$ cat src/rtl/clk_lock_sequencer.sv
// clk_lock_sequencer
//   Watches the LOCKED outputs of the clock-generation CMTs/PLLs. Once every
//   lock has been stable for STABLE_CYCLES, it releases the per-domain resets
//   one at a time, STAGGER_CYCLES apart, in index order. A lock drop during
//   release or run re-asserts every domain reset and is logged for the host.
//
//   Optional feature (macro CLK_LOCK_TIMEOUT_EN): a lock-wait timeout that
//   pulses pll_rst for 8 cycles when locks have not been achieved within
//   TIMEOUT_CYCLES. Without the macro, pll_rst is constant 0.
//
// Ports
//   clk        IFCLK domain clock
//   reset      asynchronous, active-high reset
//   locked_in  raw LOCKED signals, asynchronous to clk
//   clr        single-cycle pulse, clears loss_cnt and loss_mask
//   rst_out    per-domain resets, active high
//   all_ready  high while all domain resets are released and locks are held
//   loss_cnt   saturating count of lock losses seen during release/run
//   loss_mask  sticky record of inputs that were low at a counted loss
//   pll_rst    lock-wait timeout pulse (optional feature)
module clk_lock_sequencer #(
   parameter int unsigned N_CMT          = 4,
   parameter int unsigned STABLE_CYCLES  = 1024,
   parameter int unsigned STAGGER_CYCLES = 16,
   parameter int unsigned SYNC_STAGES    = 2
`ifdef CLK_LOCK_TIMEOUT_EN
   ,
   parameter int unsigned TIMEOUT_CYCLES = 65536
`endif
) (
   input  logic             clk,
   input  logic             reset,
   input  logic [N_CMT-1:0] locked_in,
   input  logic             clr,
   output logic [N_CMT-1:0] rst_out,
   output logic             all_ready,
   output logic [7:0]       loss_cnt,
   output logic [N_CMT-1:0] loss_mask,
   output logic             pll_rst
);

   localparam int unsigned CNT_MAX = (STABLE_CYCLES > STAGGER_CYCLES) ? STABLE_CYCLES : STAGGER_CYCLES;
   localparam int unsigned CNT_W   = (CNT_MAX > 1) ? $clog2(CNT_MAX) : 1;
   localparam int unsigned IDX_W   = (N_CMT > 1) ? $clog2(N_CMT) : 1;

   typedef enum logic [2:0] {
      ST_WAIT_LOCK,
      ST_STABLE,
      ST_RELEASE,
      ST_RUN,
      ST_LOST
   } state_t;

   state_t             state, state_d;
   logic [CNT_W-1:0]   cnt, cnt_d;
   logic [IDX_W-1:0]   idx, idx_d;
   logic [N_CMT-1:0]   rst_out_d;
   logic               all_ready_d;
   logic [7:0]         loss_cnt_d;
   logic [N_CMT-1:0]   loss_mask_d;
   logic [N_CMT-1:0]   sync_q [SYNC_STAGES];
   logic [N_CMT-1:0]   lock_s;
   logic [N_CMT-1:0]   lock_det_q;
   logic               all_locked_c;
   logic               timeout_c;

   // Per-bit synchronizer chain for the asynchronous lock inputs
   always_ff @(posedge clk or posedge reset) begin
      if (reset) begin
         for (int i = 0; i < SYNC_STAGES; i++) sync_q[i] <= '0;
      end else begin
         sync_q[0] <= locked_in;
         for (int i = 1; i < SYNC_STAGES; i++) sync_q[i] <= sync_q[i-1];
      end
   end

   assign lock_s       = sync_q[SYNC_STAGES-1];
   assign all_locked_c = &lock_s;

   // State, counters and registered outputs
   always_ff @(posedge clk or posedge reset) begin
      if (reset) begin
         state      <= ST_WAIT_LOCK;
         cnt        <= '0;
         idx        <= '0;
         rst_out    <= '1;
         all_ready  <= 1'b0;
         loss_cnt   <= '0;
         loss_mask  <= '0;
         lock_det_q <= '0;
      end else begin
         state      <= state_d;
         cnt        <= cnt_d;
         idx        <= idx_d;
         rst_out    <= rst_out_d;
         all_ready  <= all_ready_d;
         loss_cnt   <= loss_cnt_d;
         loss_mask  <= loss_mask_d;
         // LOST logs the lock pattern seen on the cycle that detected the drop
         lock_det_q <= lock_s;
      end
   end

   // Next-state and output logic
   always_comb begin
      state_d     = state;
      cnt_d       = cnt;
      idx_d       = idx;
      rst_out_d   = rst_out;
      all_ready_d = all_ready;
      loss_cnt_d  = loss_cnt;
      loss_mask_d = loss_mask;

      if (clr) begin
         loss_cnt_d  = '0;
         loss_mask_d = '0;
      end

      case (state)
         ST_WAIT_LOCK: begin
            cnt_d       = '0;
            idx_d       = '0;
            rst_out_d   = '1;
            all_ready_d = 1'b0;
            if (all_locked_c) state_d = ST_STABLE;
         end
         ST_STABLE: begin
            if (!all_locked_c) begin
               state_d = ST_WAIT_LOCK;
               cnt_d   = '0;
            end else if (cnt == CNT_W'(STABLE_CYCLES - 1)) begin
               state_d = ST_RELEASE;
               cnt_d   = '0;
               idx_d   = '0;
            end else begin
               cnt_d = cnt + CNT_W'(1);
            end
         end
         ST_RELEASE: begin
            // A drop takes priority over a release due on the same cycle
            if (!all_locked_c) begin
               state_d = ST_LOST;
            end else if (cnt == CNT_W'(STAGGER_CYCLES - 1)) begin
               rst_out_d[idx] = 1'b0;
               cnt_d          = '0;
               idx_d          = idx + IDX_W'(1);
               if (idx == IDX_W'(N_CMT - 1)) state_d = ST_RUN;
            end else begin
               cnt_d = cnt + CNT_W'(1);
            end
         end
         ST_RUN: begin
            if (!all_locked_c) state_d = ST_LOST;
            else               all_ready_d = 1'b1;
         end
         ST_LOST: begin
            // Loss update is applied on top of any clr, so the loss wins
            rst_out_d   = '1;
            all_ready_d = 1'b0;
            if (loss_cnt_d != 8'hFF) loss_cnt_d = loss_cnt_d + 8'd1;
            loss_mask_d = loss_mask_d | ~lock_det_q;
            state_d     = ST_WAIT_LOCK;
            cnt_d       = '0;
            idx_d       = '0;
         end
         default: begin
            state_d = ST_WAIT_LOCK;
            cnt_d   = '0;
            idx_d   = '0;
         end
      endcase

      if (timeout_c) begin
         state_d = ST_WAIT_LOCK;
         cnt_d   = '0;
      end
   end

`ifdef CLK_LOCK_TIMEOUT_EN
   logic [31:0] wait_cnt;
   logic [2:0]  pulse_cnt;
   logic        pll_rst_q;
   logic        waiting_c;

   assign waiting_c = (state == ST_WAIT_LOCK) || (state == ST_STABLE);
   assign timeout_c = waiting_c && !pll_rst_q && (wait_cnt == 32'(TIMEOUT_CYCLES - 1));
   assign pll_rst   = pll_rst_q;

   // Lock-wait timer; held clear while the 8-cycle pll_rst pulse is active
   always_ff @(posedge clk or posedge reset) begin
      if (reset) begin
         wait_cnt  <= '0;
         pulse_cnt <= '0;
         pll_rst_q <= 1'b0;
      end else begin
         if (pll_rst_q) begin
            pulse_cnt <= pulse_cnt + 3'd1;
            if (pulse_cnt == 3'd7) pll_rst_q <= 1'b0;
         end
         if (timeout_c) begin
            pll_rst_q <= 1'b1;
            pulse_cnt <= '0;
            wait_cnt  <= '0;
         end else if (pll_rst_q || !waiting_c) begin
            wait_cnt <= '0;
         end else begin
            wait_cnt <= wait_cnt + 32'd1;
         end
      end
   end
`else
   assign timeout_c = 1'b0;
   assign pll_rst   = 1'b0;
`endif

endmodule

$ cat config.mk
export PLATFORM = asap7
export DESIGN_NAME = clk_lock_sequencer
export DESIGN_NICKNAME = d
export VERILOG_FILES = /design/src/rtl/clk_lock_sequencer.sv
export SDC_FILE = /design/constraint.sdc
export NUM_CORES = 1
export LEC_CHECK = 0
export BUFFER_PORTS_ARGS = -buffer_cell BUFx2_ASAP7_75t_R
export CAP_MARGIN = 40
export CORE_UTILIZATION = 32
export CORNER = WC
export CTS_CLUSTER_DIAMETER = 8
export DETAILED_ROUTE_END_ITERATION = 10
export GPL_TIMING_DRIVEN = 0
export PLACE_DENSITY_LB_ADDON = 0.3
export SYNTH_ARGS = -nofsm -noshare
export SYNTH_HDL_FRONTEND = slang
export SYNTH_SLANG_ARGS = --single-unit
$ cat constraint.sdc
# times in ps, capacitances in fF
create_clock -name clk -period 485 [get_ports clk]
set_clock_uncertainty 20 [all_clocks]
set_input_delay 97 -clock clk [delete_from_list [all_inputs] [get_ports clk]]
set_output_delay 97 -clock clk [all_outputs]
set_load 3 [all_outputs]
==> out/summary.txt, run 1 <==
Die width -> 11.65 um
Max Slew Vio Count -> 0
Final nets -> 296
Critical path, cell by cell -> OR4x1 > OR5x2 > AO21x2 > OR2x6 > OA211x2 > BUFx6f
Overflow after GRT -> 0
Initial Util -> 0.3283
Die H -> 11.65 um
XOR/XNOR Fraction of Synth Area -> 0.04841
Netlist cell types -> 30
Reg2Reg Setup Slack -> 9 ps
Final core occ -> 0.4186
Fmax -> 2102 MHz
Initial DRC count -> 44
Die area -> 135.8 sq um
Worst stage delay on the critical path -> 119 ps
Drt first pass iters -> 3
R2R Path Start -> cnt[1]$_DFFE_PP0P_
CP arrival -> 548 ps
First-pass GRT wire length -> 817 um
# resized after CTS -> 0
DR vias/cell -> 5.469
Yosys Warn Count -> 1
Critical R2R Capture -> cnt[4]$_DFFE_PP0P_
Worst R2R Path Depth -> 6
Min cycle time layout -> 475.7 ps
Largest family of logic cells by synthesized area -> simple AND/OR/NAND/NOR gates
H-tree depth reported by CTS -> 2
Share of cells above drive strength 1 -> 0.3621
Data required, critical path -> 557 ps
Compound-cell area share of the yosys netlist -> 0.1061
Row cnt -> 35
Most common cell after layout, fill and taps aside -> BUFx2
Wire length per cell -> 1.342 um
Synthesized area per cell -> 0.1537 sq um
CP Max Fanout -> 9
Vias in the first global route -> 1839
Final TNS setup -> 0 ps
Outcome -> completed
Critical path capture point type -> register
Clock-pin transition on the worst setup and hold timing paths -> 71 ps
#FFs+latches synth -> 44
Maximum clock insertion buffer count -> 2
CP max stage cell -> DFFASRHQNx1
Core Box Area -> 90.83 sq um
Post-synthesis simple-gate area fraction -> 0.2005
Layout Area Growth over Synthesis -> 27.53%
Critical Path Start -> cnt[1]$_DFFE_PP0P_
Hold Slack -> 14.94 ps
DRC -> 0
HP Class -> in -> reg
CP startpoint kind -> register
Static leakage -> 418.1 nW
Critical Path Sink -> cnt[4]$_DFFE_PP0P_
Register area -> 16.68 sq um
Post-Synthesis Cell Area -> 29.82 sq um
Num CTS Buffers -> 5
Port-buffer cells -> 22
Gr usage total -> 0.04573
Adder-cell share of the synthesized area -> 0
Via Count -> 1969
RSZ-0062 raised after global routing -> no
Max-cap violations -> 0
Seq/Total Area, Yosys -> 0.5594
Critical path class -> reg -> reg
Synthesized instance count -> 194
Rel. slew slack -> 0.6622
Gpl congestion -> 0.5234
VDD IR max -> 1.229 mV
Final Cycle Share -> 0.9808
Hold Path Depth -> 2
Final Hold Vio Count -> 0
HPWL Detailed -> 345.4 um
Clock latency at the later pin of the worst-skew pair -> 85 ps
Post-DRT Antenna Nets -> 0
Commonest cells after routing, fill and taps aside -> BUFx2 (55), DFFASRHQNx1 (44), TIEHIx1 (44)
Largest net degree at the start of global routing -> 19
CTS tree -> done
Final setup fails -> 0
DRT Wirelength -> 483 um
Top_reg_cell synth -> DFFASRHQNx1
I/O Pins -> 25
CTS root buf -> BUFx2
Async S/R FF share, synth -> 1.000
Filler cell count -> 470
Clk sink count -> 44
N_diodes -> 0
Multi-input logic area -> 10.59 sq um
Pwr Density -> 2793 nW/um^2
Worst-margin pin slew -> 108.1 ps
## synthesized netlist by cell type, types with 2 or more instances
master       count  area [sq um]
DFFASRHQNx1     44         16.68
INVx1           38         1.662
AND2x2          11        0.9623
NOR2x1           8        0.6998
AND3x1           7        0.6124
BUFx2            7        0.5103
NAND2x1          7        0.6124
OR3x1            7        0.6124
AO21x1           6        0.5249
AO32x1           6        0.6998
OA21x2           6        0.6124
OR2x2            6        0.5249
OAI21x1          5        0.5832
OR4x1            5        0.5103
XNOR2x2          5        0.8019
XOR2x2           4        0.6415
OA211x2          3        0.3499
OR5x1            3        0.3499
AND4x1           2        0.2041
BUFx6f           2        0.2916
OR2x4            2        0.2333
OR4x2            2        0.2333
## how the worst min path moves through the flow
stage                   startpoint               endpoint
2_1_floorplan  sync_q[4]$_DFF_PP0_    lock_s[0]$_DFF_PP0_
3_3_place_gp   sync_q[7]$_DFF_PP0_    lock_s[3]$_DFF_PP0_
3_5_place_dp   sync_q[4]$_DFF_PP0_    lock_s[0]$_DFF_PP0_
4_1_cts               locked_in[0]    sync_q[4]$_DFF_PP0_
5_1_grt                        clr  loss_cnt[7]$_DFF_PP0_
6_report                       clr  loss_cnt[7]$_DFF_PP0_
## stage by stage
step                setup WS (ps)  cell area (sq um)  std cells   power (W)
floorplan                   15.97              31.70        237  0.00006303
global placement           -16.25              35.34        329  0.00006445
detailed placement         -2.211              35.85        331  0.00006544
CTS                        0.4740              37.51        353   0.0001068
global route               0.6286              38.02        360   0.0001106
finish                      9.328              38.02        360   0.0001062
## power by group
| part | switching [W] | internal [W] | total, W |
|---|---|---|---|
| Clock | 0.0000296 | 0.0000114 | 0.0000410 |
| Combinational | 0.00000612 | 0.00000360 | 0.0000100 |
| Sequential | 0.000000503 | 0.0000545 | 0.0000551 |
## critical path, delay by kind of cell (launching register included)
family	cells	cell delay, ps
flip-flops	1	119
AO/OA/AOI/OAI	2	110
buffers and inverters	1	28
AND/OR/NAND/NOR	3	207
## layer usage
layer  wire (um)  global-route usage
M2           190             0.09910
M3           245             0.09354
M7             0                   0
M5            11             0.01286
M4            36             0.01774
M6             0                   0
## layout make-up
cell class                 instances  area share
inverter                          38     0.04410
clock inverter                     3    0.007285
multi-input combinational        101      0.2784
timing repair buffer              45     0.09548
tap                               70     0.05368
sequential                        44      0.4387
clock buffer                       5    0.009586
buffer                             9     0.02109
tie                               45     0.05176
## repair_timing
action / CTS / global route
setup endpoints to repair: 2 / 1
hold buffers: 5 / 4
setup buffers: 9 / 3
pin swaps: 1 / 1
endpoints found under the hold margin: 12 / 4
gates cloned: 0 / 0
## registers in the layout, indices dropped and copies added (netlist names)
signal,count
state,3
all_ready,1
rst_out,4
lock_det_q,4
loss_mask,4
loss_cnt,8
idx,2
cnt,10
lock_s,4
sync_q,4
## kinds of logic after synthesis
family	after synthesis
buffers and inverters	47
XOR/XNOR	9
AO/OA/AOI/OAI	29
other	2
flip-flops	44
AND/OR/NAND/NOR	63
(Power assumes the default switching activity.)
==> run 2: changes to the inputs <==
--- a/config.mk
+++ b/config.mk
@@ -5,12 +5,12 @@
 export SDC_FILE = /design/constraint.sdc
 export NUM_CORES = 1
 export LEC_CHECK = 0
-export BUFFER_PORTS_ARGS = -buffer_cell BUFx2_ASAP7_75t_R
 export CAP_MARGIN = 40
-export CORE_UTILIZATION = 32
+export CORE_UTILIZATION = 48
 export CORNER = WC
 export CTS_CLUSTER_DIAMETER = 8
 export DETAILED_ROUTE_END_ITERATION = 10
+export DONT_BUFFER_PORTS = 1
 export GPL_TIMING_DRIVEN = 0
 export PLACE_DENSITY_LB_ADDON = 0.3
 export SYNTH_ARGS = -nofsm -noshare
==> run 2 against run 1 <==
  * Hold slack lost 6.4 ps
  * Clock power grew 5.1%
  * Routed wire length shrank 8.5%
  * Sequential share of layout area grew 2.4 points
  * Die area shrank 28%
  * Via count shrank 5.4%
  * Global-route usage grew 1.1 points
  * Sequential power is essentially flat
  * Sequential cell count is the same
  * Setup slack gained 2.7 ps
==> out/summary.txt, run 2 (synthesized netlist as in run 1, its figures left out) <==
Worst R2R Path Depth -> 6 (unchanged)
Placed cell count -> 295 (-11%)
Biggest registers after layout -> cnt x10, loss_cnt x8
CTS root buf -> BUFx2
Part of the power in registers -> 0.514 (-0.005)
DR vias/cell -> 5.750 (+5.1%)
Core Box Area -> 59.19 sq um (-35%)
Critical path class -> reg -> reg
DP Worst Slack -> -3.370 ps (-1.158 ps)
Max Slew Vio Count -> 0 (unchanged)
Initial Util -> 0.5037 (+0.1754)
Post-route setup slack -> 11.99 ps (+2.660 ps)
DR WL M3 -> 220 um (-10%)
Cell Count, Final, Fillers Out -> 324 (-10%)
Hold Path Depth -> 2 (unchanged)
Die area -> 97.63 sq um (-28%)
Data required, critical path -> 516 ps (-42 ps)
CP Max Fanout -> 3 (-6)
Min cycle time layout -> 473.0 ps (-2.660 ps)
DRT Wirelength -> 442 um (-8.5%)
Critical R2R Capture -> idx[0]$_DFFE_PP0P_
M4 wire len -> 40 um (+11%)
Post-DRT Antenna Nets -> 0 (unchanged)
Row cnt -> 28 (-20%)
Maximum clock insertion buffer count -> 2 (unchanged)
HPWL Detailed -> 324.3 um (-6.1%)
Max-cap violations -> 0 (unchanged)
Gpl congestion -> 0.5086 (-2.8%)
Outcome -> completed
CP startpoint kind -> register
HP Class -> in -> reg
Clock latency at the later pin of the worst-skew pair -> 82 ps (-3 ps)
CTS tree -> done
Wire length per cell -> 1.364 um (+1.7%)
Hold path start -> locked_in[3]
H-tree depth reported by CTS -> 2 (unchanged)
Largest register FFs -> 10 (unchanged)
Area post-placement -> 33.81 sq um (-5.7%)
Rel. slew slack -> 0.6870 (+0.02478)
Internal power -> 0.00007326 W (+5.4%)
Num CTS Buffers -> 5 (unchanged)
Pwr Density -> 2981 nW/um^2 (+6.7%)
Vias in the first global route -> 1676 (-8.9%)
M2 wire length -> 169 um (-11%)
R2R Path Start -> cnt[3]$_DFFE_PP0P_
Via Count -> 1863 (-5.4%)
Gate power share -> 0.086 (-0.008)
Drt first pass iters -> 2 (-1)
Gr usage total -> 0.05666 (+0.01092)
Die width -> 9.881 um (-15%)
Port-buffer cells -> 0 (-100%)
Finished Cell Area -> 36.06 sq um (-5.2%)
N_diodes -> 0 (unchanged)
Final setup fails -> 0 (unchanged)
CP arrival -> 504 ps (-44 ps)
Final Hold Vio Count -> 0 (unchanged)
Clk sink count -> 44 (unchanged)
# resized after CTS -> 0 (unchanged)
Fmax -> 2114 MHz (+0.56%)
Initial DRC count -> 18 (-59%)
Max Used Layer -> M5
Final nets -> 274 (-7.4%)
Switching share of power -> 0.3148 (-0.02655)
Share of cells above drive strength 1 -> 0.3097 (-0.05237)
Critical path capture point type -> register
DRC -> 0 (unchanged)
Commonest cells after routing, fill and taps aside -> DFFASRHQNx1 (44), TIEHIx1 (44), INVx1 (37)
Largest net degree at the start of global routing -> 20 (+1)
VDD IR max -> 1.054 mV (-14%)
Die H -> 9.881 um (-15%)
Reg2Reg Setup Slack -> 12 ps (+3 ps)
Worst-margin pin slew -> 100.2 ps (-7.929 ps)
First-pass GRT wire length -> 727 um (-11%)
P_sw -> 0.00003383 W (-6.7%)
Clk pwr share -> 0.401 (+0.015)
Layout Area Growth over Synthesis -> 20.93%
I/O Pins -> 25 (unchanged)
Overflow after GRT -> 0 (unchanged)
Clock-pin transition on the worst setup and hold timing paths -> 64 ps (-8 ps)
Final Power -> 0.0001075 W (+1.2%)
Worst Hold End -> sync_q[7]$_DFF_PP0_
Biggest register -> cnt
Final Cycle Share -> 0.9753 (-0.005485)
Static leakage -> 380.2 nW (-9.0%)
Final core occ -> 0.6091 (+0.1905)
-- run 2: metal layers --
| metal | vias to the layer above | GRT usage |
|---|---|---|
| M5 | 0 | 0.01680 |
| M3 | 85 | 0.1131 |
| M6 | 0 | 0 |
| M2 | 1032 | 0.1241 |
| M1 | 727 | - |
| M4 | 19 | 0.02356 |
| M7 | - | 0 |
-- run 2: through the flow --
| stage | setup TNS (ps) | hold slack (ps) |
|---|---|---|
| floorplan | 0 | 47.23 |
| global placement | -4.352 | 47.26 |
| detailed placement | -5.608 | 48.50 |
| CTS | 0 | 0.3798 |
| global route | -0.3482 | 1.385 |
| finish | 0 | 8.557 |
-- run 2: final cells by class --
type | instances | area (sq um)
multi-input cells | 101 | 10.59
plain buffers | 9 | 0.8019
repair buffers | 23 | 1.997
inverters | 38 | 1.677
clock inverters | 2 | 0.1750
tie cells | 45 | 1.968
clock buffers | 6 | 0.5395
flip-flops and latches | 44 | 16.68
fillers | 292 | 23.14
well taps | 56 | 1.633
-- run 2: power by group through the flow --
| stage | logic [W] | registers, W | clock network (W) |
|---|---|---|---|
| floorplan | 0.00000602 | 0.0000570 | 0 |
| global placement | 0.00000659 | 0.0000571 | 0 |
| detailed placement | 0.00000755 | 0.0000571 | 0 |
| CTS | 0.00000886 | 0.0000552 | 0.0000439 |
| global route | 0.00000984 | 0.0000553 | 0.0000458 |
| finish | 0.00000922 | 0.0000552 | 0.0000431 |
-- run 2: timing repair --
item,CTS,global route
hold buffers,9,1
endpoints found under the hold margin,15,11
setup endpoints to repair,2,2
pin swaps,1,1
setup buffers,6,5
-- run 2: worst max path at each step --
stage                                    start                 end  slack [ps]
after detailed placement    cnt[0]$_DFFE_PP0P_  cnt[4]$_DFFE_PP0P_          -3
after CTS                 state[0]$_DFFE_PP0P_  cnt[7]$_DFFE_PP0P_         0.3
after global placement      cnt[0]$_DFFE_PP0P_  cnt[4]$_DFFE_PP0P_          -2
after global routing      state[0]$_DFFE_PP0P_  cnt[7]$_DFFE_PP0P_        -0.3
after floorplan             cnt[0]$_DFFE_PP0P_  cnt[4]$_DFFE_PP0P_          16
final                       cnt[3]$_DFFE_PP0P_  idx[0]$_DFFE_PP0P_          12
-- run 2: critical path, cell delays in order, from the launching register on --
cell,delay [ps]
DFFASRHQNx1,119
OR4x1,69
OR5x2,91
AO21x2,45
BUFx2,35
OR3x1,50
OAI21x1,14
